--- src/rtl/wb_arbiter.sv ---
// Writeback arbiter: three 2-entry result FIFOs (ALU, MUL, LSQ) merged
// round-robin onto a single registered writeback port into the ROB.
module wb_arbiter #(
    parameter int DEPTH = 2
) (
    input  logic        clk,
    input  logic        rst,
    input  logic        rob_flush,

    input  logic        alu_wb_valid,
    output logic        alu_wb_ready,
    input  logic        alu_wb_error,
    input  logic [4:0]  alu_wb_ecause,
    input  logic [6:0]  alu_wb_robid,
    input  logic [31:0] alu_wb_result,

    input  logic        mul_wb_valid,
    output logic        mul_wb_ready,
    input  logic        mul_wb_error,
    input  logic [4:0]  mul_wb_ecause,
    input  logic [6:0]  mul_wb_robid,
    input  logic [31:0] mul_wb_result,

    input  logic        lsq_wb_valid,
    output logic        lsq_wb_ready,
    input  logic        lsq_wb_error,
    input  logic [4:0]  lsq_wb_ecause,
    input  logic [6:0]  lsq_wb_robid,
    input  logic [31:0] lsq_wb_result,

    output logic        wb_valid,
    output logic        wb_error,
    output logic [4:0]  wb_ecause,
    output logic [6:0]  wb_robid,
    output logic [31:0] wb_result
);

    // entry layout: {error, ecause[4:0], robid[6:0], result[31:0]}
    localparam int EW = 45;

    logic [2:0]    src_valid;
    logic [2:0]    src_ready;
    logic [2:0]    req;
    logic [EW-1:0] src_data [3];

    logic [EW-1:0] mem_q [3][2];
    logic [EW-1:0] mem_d [3][2];
    logic [2:0]    wr_ptr_q, wr_ptr_d;
    logic [2:0]    rd_ptr_q, rd_ptr_d;
    logic [1:0]    count_q [3];
    logic [1:0]    count_d [3];
    logic [1:0]    last_q, last_d;
    logic          wb_valid_q, wb_valid_d;
    logic [EW-1:0] wb_data_q, wb_data_d;

    logic [1:0]    order [3];
    logic          grant_any;
    logic [1:0]    grant_idx;
    logic [EW-1:0] grant_head;
    logic [2:0]    push;
    logic [2:0]    pop;

    assign src_valid   = {lsq_wb_valid, mul_wb_valid, alu_wb_valid};
    assign src_data[0] = {alu_wb_error, alu_wb_ecause, alu_wb_robid, alu_wb_result};
    assign src_data[1] = {mul_wb_error, mul_wb_ecause, mul_wb_robid, mul_wb_result};
    assign src_data[2] = {lsq_wb_error, lsq_wb_ecause, lsq_wb_robid, lsq_wb_result};

    // Ready depends only on occupancy, never on a same-cycle pop.
    always_comb begin
        src_ready = '0;
        req       = '0;
        for (int i = 0; i < 3; i++) begin
            src_ready[i] = ~rst & (count_q[i] != 2'(DEPTH));
            req[i]       = (count_q[i] != 2'd0);
        end
    end

    assign alu_wb_ready = src_ready[0];
    assign mul_wb_ready = src_ready[1];
    assign lsq_wb_ready = src_ready[2];

    // Round-robin: search last+1, last+2, last+3 (mod 3); first requester wins.
    always_comb begin
        case (last_q)
            2'd0:    order = '{2'd1, 2'd2, 2'd0};
            2'd1:    order = '{2'd2, 2'd0, 2'd1};
            default: order = '{2'd0, 2'd1, 2'd2};
        endcase
        grant_any = 1'b0;
        grant_idx = 2'd0;
        for (int k = 0; k < 3; k++) begin
            if (!grant_any && req[order[k]]) begin
                grant_any = 1'b1;
                grant_idx = order[k];
            end
        end
        grant_head = '0;
        for (int i = 0; i < 3; i++) begin
            if (grant_idx == 2'(i)) grant_head = mem_q[i][rd_ptr_q[i]];
        end
    end

    // Next state for FIFOs, round-robin pointer and output register; flush wins over push/pop.
    always_comb begin
        mem_d      = mem_q;
        wr_ptr_d   = wr_ptr_q;
        rd_ptr_d   = rd_ptr_q;
        count_d    = count_q;
        last_d     = last_q;
        wb_valid_d = grant_any & ~rob_flush;
        wb_data_d  = wb_data_q;
        push       = '0;
        pop        = '0;

        if (grant_any) begin
            wb_data_d = grant_head;
            if (!rob_flush) last_d = grant_idx;
        end

        for (int i = 0; i < 3; i++) begin
            push[i] = src_valid[i] & src_ready[i] & ~rob_flush;
            pop[i]  = grant_any & (grant_idx == 2'(i)) & ~rob_flush;
            if (rob_flush) begin
                wr_ptr_d[i] = 1'b0;
                rd_ptr_d[i] = 1'b0;
                count_d[i]  = 2'd0;
            end else begin
                if (push[i]) begin
                    mem_d[i][wr_ptr_q[i]] = src_data[i];
                    wr_ptr_d[i]           = ~wr_ptr_q[i];
                end
                if (pop[i]) rd_ptr_d[i] = ~rd_ptr_q[i];
                case ({push[i], pop[i]})
                    2'b10:   count_d[i] = count_q[i] + 2'd1;
                    2'b01:   count_d[i] = count_q[i] - 2'd1;
                    default: count_d[i] = count_q[i];
                endcase
            end
        end
    end

    // State registers; reset leaves ALU with first priority (last = 2).
    always_ff @(posedge clk) begin
        if (rst) begin
            for (int i = 0; i < 3; i++) begin
                mem_q[i][0] <= '0;
                mem_q[i][1] <= '0;
                count_q[i]  <= 2'd0;
            end
            wr_ptr_q   <= '0;
            rd_ptr_q   <= '0;
            last_q     <= 2'd2;
            wb_valid_q <= 1'b0;
            wb_data_q  <= '0;
        end else begin
            mem_q      <= mem_d;
            count_q    <= count_d;
            wr_ptr_q   <= wr_ptr_d;
            rd_ptr_q   <= rd_ptr_d;
            last_q     <= last_d;
            wb_valid_q <= wb_valid_d;
            wb_data_q  <= wb_data_d;
        end
    end

    assign wb_valid = wb_valid_q;
    assign {wb_error, wb_ecause, wb_robid, wb_result} = wb_data_q;

endmodule

--- config.mk ---
export PLATFORM = asap7
export DESIGN_NAME = wb_arbiter
export DESIGN_NICKNAME = d
export VERILOG_FILES = /design/src/rtl/wb_arbiter.sv
export SDC_FILE = /design/constraint.sdc
export NUM_CORES = 1
export LEC_CHECK = 0
export ABC_AREA = 1
export BUFFER_PORTS_ARGS = -buffer_cell BUFx4_ASAP7_75t_R
export CAP_MARGIN = 20
export CELL_PAD_IN_SITES_DETAIL_PLACEMENT = 1
export CELL_PAD_IN_SITES_GLOBAL_PLACEMENT = 2
export CORE_ASPECT_RATIO = 0.5
export CORE_MARGIN = 2
export CORE_UTILIZATION = 38
export CORNER = TC
export CTS_CLUSTER_DIAMETER = 25
export CTS_CLUSTER_SIZE = 28
export DETAILED_ROUTE_END_ITERATION = 7
export GPL_ROUTABILITY_DRIVEN = 0
export PLACE_DENSITY_LB_ADDON = 0.1
export SLEW_MARGIN = 15
export SYNTH_ARGS = -nofsm -noshare
export SYNTH_HDL_FRONTEND = slang
export SYNTH_SLANG_ARGS = --single-unit
--- constraint.sdc ---
# times in ps, capacitances in fF
create_clock -name clk -period 380 [get_ports clk]
set_input_delay 57 -clock clk [delete_from_list [all_inputs] [get_ports clk]]
set_output_delay 57 -clock clk [all_outputs]
set_load 5 [all_outputs]
==> results of run 1 <==
-- worst max-delay path: cells and delay by family, from the launching register on --
family / cells / cell delay, ps
buffers and inverters: 1 / 40
and+or+nand+nor: 7 / 177
DFF: 1 / 81
AOI/OAI and AO/OA: 2 / 36
-- metal layers --
| layer | part of all wire [%] | up-vias |
|---|---|---|
| M5 | 3.5 | 0 |
| M7 | 0 | - |
| M6 | 0 | 0 |
| M3 | 42 | 686 |
| M4 | 6.9 | 191 |
| M1 | - | 6745 |
| M2 | 48 | 9629 |
-- power by group through the flow --
| stage | clock network [mW] | registers [mW] | logic, mW |
|---|---|---|---|
| detailed placement | 0 | 1.26 | 0.893 |
| finish | 0.617 | 1.21 | 0.897 |
| floorplan | 0 | 1.24 | 0.649 |
| global placement | 0 | 1.26 | 0.891 |
| global route | 0.654 | 1.22 | 0.940 |
| CTS | 0.627 | 1.22 | 0.902 |
-- logic make-up (layout without fill, tap and decap cells) --
kind of cell	count (synthesis)	count (layout)
AO/OA/AOI/OAI	682	682
XOR/XNOR	5	5
buffers and inverters	528	703
flip-flops	330	330
AND/OR/NAND/NOR	466	466
-- path summary, 6_finish.rpt --
path,from,endpoint,slack [ps],cells after the start
setup / recovery,count_q[3],wb_data_q[34],10,10
hold / removal,lsq_wb_result[28],mem_q[28],9,4
hold reg to reg,mem_q[29],mem_q[29],53,1
setup reg to reg,count_q[3],wb_data_q[34],10,10
-- registers in the layout, indices dropped and copies added, names as in the netlist --
signal and cells:
mem_q 270, wb_data_q 45, count_q 6, rd_ptr_q 3, wr_ptr_q 3, last_q 2
wb_valid 1
-- cells in the final DEF, fill, tap and decap left out, types with 24 or more instances in the layout --
| cell type | count |
|---|---|
| BUFx6f | 24 |
| AO21x1 | 249 |
| BUFx4 | 189 |
| BUFx3 | 25 |
| DFFHQNx1 | 327 |
| NAND2x1 | 298 |
| AOI21x1 | 135 |
| OA21x2 | 112 |
| OA211x2 | 161 |
| AND3x1 | 29 |
| NOR2x1 | 100 |
| BUFx2 | 60 |
| INVx1 | 376 |
-- final cells by class --
cell class,instances,area [um^2]
Clock inverter,1,0.102
Sequential cell,330,96.3
Fill cell,4085,344
Clock buffer,24,5.03
Tap cell,161,4.69
Inverter,386,17.1
Multi-Input combinational cell,1153,114
Timing Repair Buffer,292,29.3
-- per-stage QoR --
stage	hold slack, ps	total power [mW]	cells
after floorplan	52.3	1.89	2011
after global placement	53.3	2.15	2269
after detailed placement	53.9	2.15	2269
after CTS	0.00456	2.75	2343
after global routing	3.23	2.81	2347
final	9.43	2.73	2347
-- timing repair --
action	4_1_cts	5_1_grt
gates resized for setup	0	3
endpoints found under the setup margin	0	6
hold endpoints to repair	49	2
setup buffers	0	2
hold buffers	49	2
==> run metrics, run 1 <==
Seq/Total Area, Yosys approximately 40%; switching power total around 0.93 mW; diode count 0; final setup fails 0; Internal Dissipation about 1.8 mW; XOR/XNOR Fraction of Synth Area less than 1%; Hold WC Path Type primary input to flip-flop; die area 855 um^2; Sink Count 330; startpoint types flip-flop; max-capacitance violation count 0; DP Wirelength between 4000 and 5000 um; M3 usage between 15 and 20%; Port Buf Inserts roughly 190; floorplan core area 610 um^2; Hold Violations, Final 0; post-synthesis register bit count 330; WL M2 3130 um; leading area contributor after synthesis DFFHQNx1; Slew HR between 20% and 30%; minimum clock period 370 ps; slowest cell delay on critical path between 80 and 90 ps; Final TNS setup 0 ps; clock tree buffer depth 3; Simple-Gate Fraction of Synth Area 17.6%; DP Worst Slack 7.86 ps; first-pass GRT wire length ~9400 um; Final Cell Area 267 um^2; M2 Usage GRT a little under a quarter; H-tree lvl count 1; Synth top area share about two fifths; largest family of logic cells by synthesized area compound AO/OA/AOI/OAI gates; post-synthesis adder-cell area fraction 0%; GRT overflow 0; Clock transition at path regs 28 ps; CTS root buffer BUFx8; combinational group share of total power around 33%; Least-Margin Pin Slew 238 ps; status finished clean; area post-placement 257 um^2; Post-Syn Area roughly 240 um^2; most frequent cell after synthesis INVx1; unrepaired setup endpoints after global routing no; critical path fanouts, max 31; CP most frequent cell NAND2x1; # rows 64; WP data required roughly 460 ps; Peak VDD IR between 3 and 4 mV; Total GRT Usage between 8 and 9%; Starting Density 39.0%; CTS tree done; synth cell count leaders INVx1 (382), DFFHQNx1 (330), NAND2x1 (299), AO21x1 (249), OA211x2 (161); Synth Warn # 1; leakage 252 nW; CTS buffer count 15; Sw Share between 30% and 40%; Clock Power Share a little under a quarter; Async SR Flop Fraction 0%; routed length on M3 ~2700 um; Avg Cell Area, Syn roughly 0.12 um^2; critical path capture point type flip-flop; DR DRC count 0; number of global-route vias before repair about 15000; busiest grt layer M2; number of top-level pins 190; PwrDens just over 10000 mW/mm^2; chip width between 30 and 40 um; Yosys cell types 29; final slew viol count 0; synth top area cells DFFHQNx1 (40%), NAND2x1 (11%), AO21x1 (9.1%); Clock Latency Late Sink a little under 90 ps; pin count of the biggest net entering global routing approximately 130; drt initial violations ~370; Layout Nets around 2300; area grow syn2layout 11.9%; Via Count about 17000; Die Y about 22 um; Critical-path top delay cell DFFHQNx1; Max Freq approximately 2.7 GHz; via density per instance 7.35; CP cell instances NAND2x2, NOR2x2, NOR2x1, NAND2x1, NAND3x1, OAI21x1, BUFx10, NAND2x1, AND3x1, AOI21x1; M4 wire length approximately 450 um; Seq pwr share between 40 and 50%; Synthesized Nets around 2200; fin crit share 97.3%; Syn Inst Count 2011; Setup CP Type flip-flop to flip-flop; clk_skew around 11 ps; fraction of layout cells with a size suffix above 1 between 20 and 30%; setup slack after layout slightly above 10 ps; crit path DAT around 450 ps; wire per inst about 2.8 um; Post-Route WL 6510 um; Synth Flop Type DFFHQNx1; final core area utilization approximately 44%; Routed Antenna Nets 0; grt M4 use around 2.6%; Pre-Repair DR Iteration Count 4; post-synthesis compound-gate area fraction between 20% and 30%
Power figures use the tool's default switching activity.
==> inputs of run 2 (changes only) <==
Settings changed: CELL_PAD_IN_SITES_GLOBAL_PLACEMENT 2 to 1, CORE_UTILIZATION 38 to 47.
==> run metrics, run 2 (same netlist as run 1, synthesis figures left out) <==
# rows 58 (-9.4%); critical path capture point type flip-flop; CTS root buffer BUFx8; die area 714 um^2 (-17%); H-tree lvl count 1 (unchanged); via density per instance 7.48 (+1.8%); setup slack after layout -13.2 ps (-23.4 ps); startpoint types flip-flop; Layout Nets 2323 (+0.17%); max-capacitance violation count 0 (unchanged); final setup fails 27 (+27); Pre-Repair DR Iteration Count 5 (+1); diode count 0 (unchanged); combinational group share of total power 32.8% (about the same); Sink Count 330 (unchanged); Hold WC Path Type primary input to flip-flop; Peak VDD IR 4.76 mV (+24%); Via Count 17475 (+1.3%); largest register by flop count mem_q; Critical-path top delay cell DFFHQNx2; PwrDens 10200 mW/mm^2 (-0.27%); number of global-route vias before repair 15404 (-0.41%); launch point of the worst reg-to-reg path last_q[1]; Clock transition at path regs 20 ps (-8 ps); pin count of the biggest net entering global routing 86 (-32%); worst reg2reg path endpoint wb_data_q[41]; drt initial violations 351 (-4.4%); biggest regs mem_q: 270 flops, wb_data_q: 45 flops, count_q: 6 flops; crit path DAT 462 ps (+12 ps); area grow syn2layout 11.8% (about the same); CTS tree done; final slew viol count 0 (unchanged); commonest non-fill, non-tap cell in the layout INVx1; Endpoint, Worst Hold mem_q[95]; Setup CP Type flip-flop to flip-flop; Post-Route WL 6170 um (-5.3%); max reg flops 270 (unchanged); clock tree buffer depth 3 (unchanged); status finished, violations left; Routed Antenna Nets 0 (unchanged); chip width 35.8 um (-9.1%); Seq pwr share 44.7% (+0.2 points); Least-Margin Pin Slew 200 ps (-37.8 ps); most frequent cells in the layout INVx1 (376), DFFHQNx1 (326), NAND2x1 (298), AO21x1 (249), BUFx4 (189); Max Freq 2.54 GHz (-6.0%); DP Worst Slack -3.62 ps (-11.5 ps); GRT overflow 0 (unchanged); clk_skew 8.97 ps (-2.06 ps); Port Buf Inserts 189 (unchanged); final core area utilization 53.6% (+9.9 points); Total GRT Usage 10.1% (+1.3 points); DR DRC count 0 (unchanged); fin crit share 103% (+6.2 points); first-pass GRT wire length 9060 um (-4.0%); CTS buffer count 15 (unchanged); number of top-level pins 190 (unchanged); fraction of layout cells with a size suffix above 1 29.4% (+0.17 points); WHS Path Cells 2 (-2); Starting Density 47.9% (+8.9 points); Hold Violations, Final 0 (unchanged); CP cell instances NAND2x2, INVx2, NAND2x1, NAND2x2, NOR2x1, NAND2x1, BUFx10, INVx2, BUFx12f, AO21x1, AOI21x1; DP Wirelength 4480 um (-4.7%); setup slack, reg-to-reg -13 ps (-23 ps); Slew HR 37.6% (+12 points); Internal Dissipation 1.79 mW (+0.14%); reg2reg path depth 11 (+1); leakage 252 nW (+0.12%); critical path fanouts, max 54 (+74%); minimum clock period 393 ps (+23.4 ps); Clock Power Share 22.5% (about the same); Sw Share 33.9% (-0.33 points); Hold Path Origin mul_wb_result[5]; switching power total 0.921 mW (-1.3%); slowest cell delay on critical path 83 ps (+2 ps); floorplan core area 497 um^2 (-19%); Clock Latency Late Sink 88 ps (-2 ps); WP data required 449 ps (-12 ps); Die Y 19.9 um (-8.2%); wire per inst 2.64 um (-4.8%); failing checks setup timing
## run 2: what timing repair did
item,CTS,global route
setup endpoints to repair,27,40
hold buffers,35,14
cloned,0,0
resized for setup,1,3
setup buffers,0,3
hold endpoints to repair,35,14
pin swaps,0,4
## run 2: routing by layer
layer | vias to the layer above | GRT usage (%) | routed length, um | share of wire (%)
M7 | - | 0 | 0 | 0
M6 | 0 | 0 | 0 | 0
M5 | 0 | 2.20 | 276 | 4.5
M4 | 193 | 2.88 | 591 | 9.6
M3 | 941 | 17.6 | 2510 | 41
M2 | 9588 | 26.9 | 2790 | 45
M1 | 6753 | - | - | -
## run 2: worst max path at each step
stage | start | end | slack (ps) | depth (start not counted)
after floorplan | last_q[0] | count_q[4] | 32 | 12
after global placement | last_q[1] | wb_data_q[34] | 1 | 11
after detailed placement | last_q[1] | wb_data_q[31] | -4 | 11
after CTS | last_q[1] | wb_data_q[43] | 7 | 11
after global routing | last_q[1] | wb_data_q[9] | -0.2 | 11
final | last_q[1] | wb_data_q[41] | -13 | 11
## run 2: power by group through the flow
stage               Sequential [mW]  Combinational [mW]  Clock, mW
CTS                            1.22               0.881      0.617
floorplan                      1.24               0.649          0
finish                         1.21               0.890      0.612
global placement               1.26               0.870          0
global route                   1.22               0.928      0.644
detailed placement             1.26               0.873          0
## run 2: layout make-up
type	instances	area, um^2
fill	3597	231
multi-input combinational	1153	114
sequential	330	96.3
timing repair buffer	296	29.5
inverter	386	17.1
clock buffer	24	5.03
tap	146	4.26
clock inverter	1	0.102
## run 2: per-stage QoR
stage                     hold WS, ps  cell area (um^2)  std cells  total power, mW  TNS, ps
after global placement           53.4               257       2259             2.13        0
after global routing            0.963               266       2336             2.79   -0.162
after detailed placement         53.9               257       2259             2.13    -66.3
final                            6.18               266       2336             2.72     -218
after CTS                      0.0523               265       2319             2.72        0
after floorplan                  52.3               238       2011             1.89        0
## run 2: critical path: cells and delay by family, from the launching register on
| kind | cells | cell delay (ps) |
|---|---|---|
| flops | 1 | 83 |
| simple gates | 5 | 103 |
| buf+inv | 4 | 91 |
| compound gates | 2 | 57 |
==> inputs of run 3 (changes only) <==
Settings changed: PLACE_DENSITY_LB_ADDON 0.1 to 0.3.
==> run metrics, run 3 (same netlist as run 1, synthesis figures left out) <==
status finished clean; Slew HR 10.1% (-27 points); CP cell instances BUFx6f, INVx3, NOR2x1, AOI21x1, NAND2x2, NOR3x1, AOI21x1, NOR2x2, XOR2x2, XOR2x2, NOR2x1; CTS tree done; Max Freq 2.70 GHz (+6.2%); crit path DAT 440 ps (-22 ps); Die Y 19.9 um (unchanged); DP Wirelength 4340 um (-3.0%); clk_skew 11.7 ps (+2.78 ps); area post-placement 257 um^2 (-0.23%); overall power 2.72 mW (+0.15%); WL M2 2550 um (-8.5%); final setup fails 0 (-100%); Final Cell Area 266 um^2 (-0.21%); startpoint types flip-flop; commonest non-fill, non-tap cell in the layout INVx1; clock tree buffer depth 3 (unchanged); Hold Path Origin alu_wb_result[15]; chip width 35.8 um (unchanged); biggest regs mem_q: 270 flops, wb_data_q: 45 flops, count_q: 6 flops; M4 wire length 551 um (-6.8%); Layout Nets 2315 (-0.34%); area grow syn2layout 11.6%; CTS buffer count 15 (unchanged); Starting Density 47.9% (unchanged); diode count 0 (unchanged); drt initial violations 372 (+6.0%); Pre-Repair DR Iteration Count 4 (-1); Peak VDD IR 4.57 mV (-3.9%); Sink Count 330 (unchanged); Final TNS setup 0 ps (+218 ps); Setup CP Type flip-flop to flip-flop; DR DRC count 0 (unchanged); Port Buf Inserts 189 (unchanged); number of global-route vias before repair 15820 (+2.7%); final core area utilization 53.4% (-0.11 points); PwrDens 10200 mW/mm^2 (+0.36%); Worst path top cell family by delay simple AND/OR/NAND/NOR gates; slowest cell delay on critical path 60 ps (-23 ps); Hold WC Path Type primary input to flip-flop; Critical-path top delay cell DFFHQNx1; critical path fanouts, max 9 (-83%); CP bufs+invs 2 (-2); Via Count 17441 (-0.19%); unrepaired setup endpoints after global routing no; minimum clock period 370 ps (-23.1 ps); first-pass GRT wire length 9010 um (-0.62%); Endpoint, Worst Hold mem_q[195]; launch point of the worst reg-to-reg path last_q[1]; setup slack, reg-to-reg 10 ps (+23 ps); die area 714 um^2 (unchanged); Final Non-Filler Cells 2329 (-0.30%); critical path capture point type flip-flop; max-capacitance violation count 0 (unchanged); CTS root buffer BUFx8; Reg area 96.3 um^2 (unchanged); largest register by flop count mem_q; fraction of layout cells with a size suffix above 1 29.1% (-0.27 points); Clock transition at path regs 24 ps (+5 ps); Total GRT Usage 9.92% (-0.18 points); routed length on M3 2690 um (+7.2%); WP data required 450 ps (about the same); final slew viol count 0 (unchanged); # rows 58 (unchanged); H-tree lvl count 1 (unchanged); worst reg2reg path endpoint count_q[0]; leakage 252 nW (-0.30%); via density per instance 7.49 (+0.11%); wire per inst 2.60 um (-1.4%); Clock Latency Late Sink 90 ps (+3 ps); area of the multi-input gates 114 um^2 (about the same); most frequent cells in the layout INVx1 (376), DFFHQNx1 (326), NAND2x1 (299), AO21x1 (249), BUFx4 (190); fin crit share 97.4% (-6.1 points); Least-Margin Pin Slew 288 ps (+87.9 ps); WHS Path Cells 2 (unchanged); pin count of the biggest net entering global routing 77 (-10%); number of top-level pins 190 (unchanged); Post-Route WL 6060 um (-1.7%); GRT overflow 0 (unchanged); max reg flops 270 (unchanged); Fillers 3635 (+1.1%); Cells after DPL 2251 (-0.35%); reg2reg path depth 11 (unchanged); Routed Antenna Nets 0 (unchanged); Hold Violations, Final 0 (unchanged); floorplan core area 497 um^2 (unchanged)
## run 3: final cells by class
| type | instances | share of cell area, % |
|---|---|---|
| tap | 146 | 1.60 |
| timing repair buffer | 288 | 10.9 |
| sequential | 330 | 36.2 |
| clock buffer | 24 | 1.89 |
| inverter | 386 | 6.42 |
| multi-input combinational | 1153 | 42.9 |
| clock inverter | 2 | 0.0933 |
## run 3: per-layer routing
layer  GRT usage, %  vias up  part of all wire [%]
M7                0        -                     0
M3             18.9      882                    44
M1                -     6738                     -
M5             2.23        0                   4.4
M4             2.52      195                   9.1
M6                0        0                     0
M2             24.7     9626                    42
## run 3: power by group
group          leakage, nW  switching (mW)  internal [mW]
registers             73.3          0.0479           1.16
logic                  171           0.535          0.351
clock network         7.80           0.349          0.273
total                  252           0.932           1.79
## run 3: timing repair
item	4_1_cts	5_1_grt
resized for setup	0	3
setup endpoints to repair	0	18
hold buffers	46	4
endpoints found under the hold margin	46	4
setup buffers	0	1
## run 3: stage by stage
| step | worst slack, ps | hold slack [ps] |
|---|---|---|
| after floorplan | 31.7 | 52.3 |
| after global placement | 18.5 | 53.3 |
| after detailed placement | 14.1 | 53.9 |
| after CTS | 10.2 | 0.0757 |
| after global routing | 0.577 | 0.139 |
| final | 9.90 | 4.84 |
## run 3: how the worst max path moves through the flow
stage / from / endpoint / slack (ps) / depth (start not counted)
2_1_floorplan: last_q[0] / count_q[4] / 32 / 12
3_3_place_gp: last_q[1] / count_q[0] / 18 / 11
3_5_place_dp: last_q[1] / wb_data_q[34] / 14 / 12
4_1_cts: count_q[3] / wb_data_q[36] / 10 / 9
5_1_grt: last_q[1] / wb_data_q[31] / 0.6 / 11
6_report: last_q[1] / count_q[0] / 10 / 11
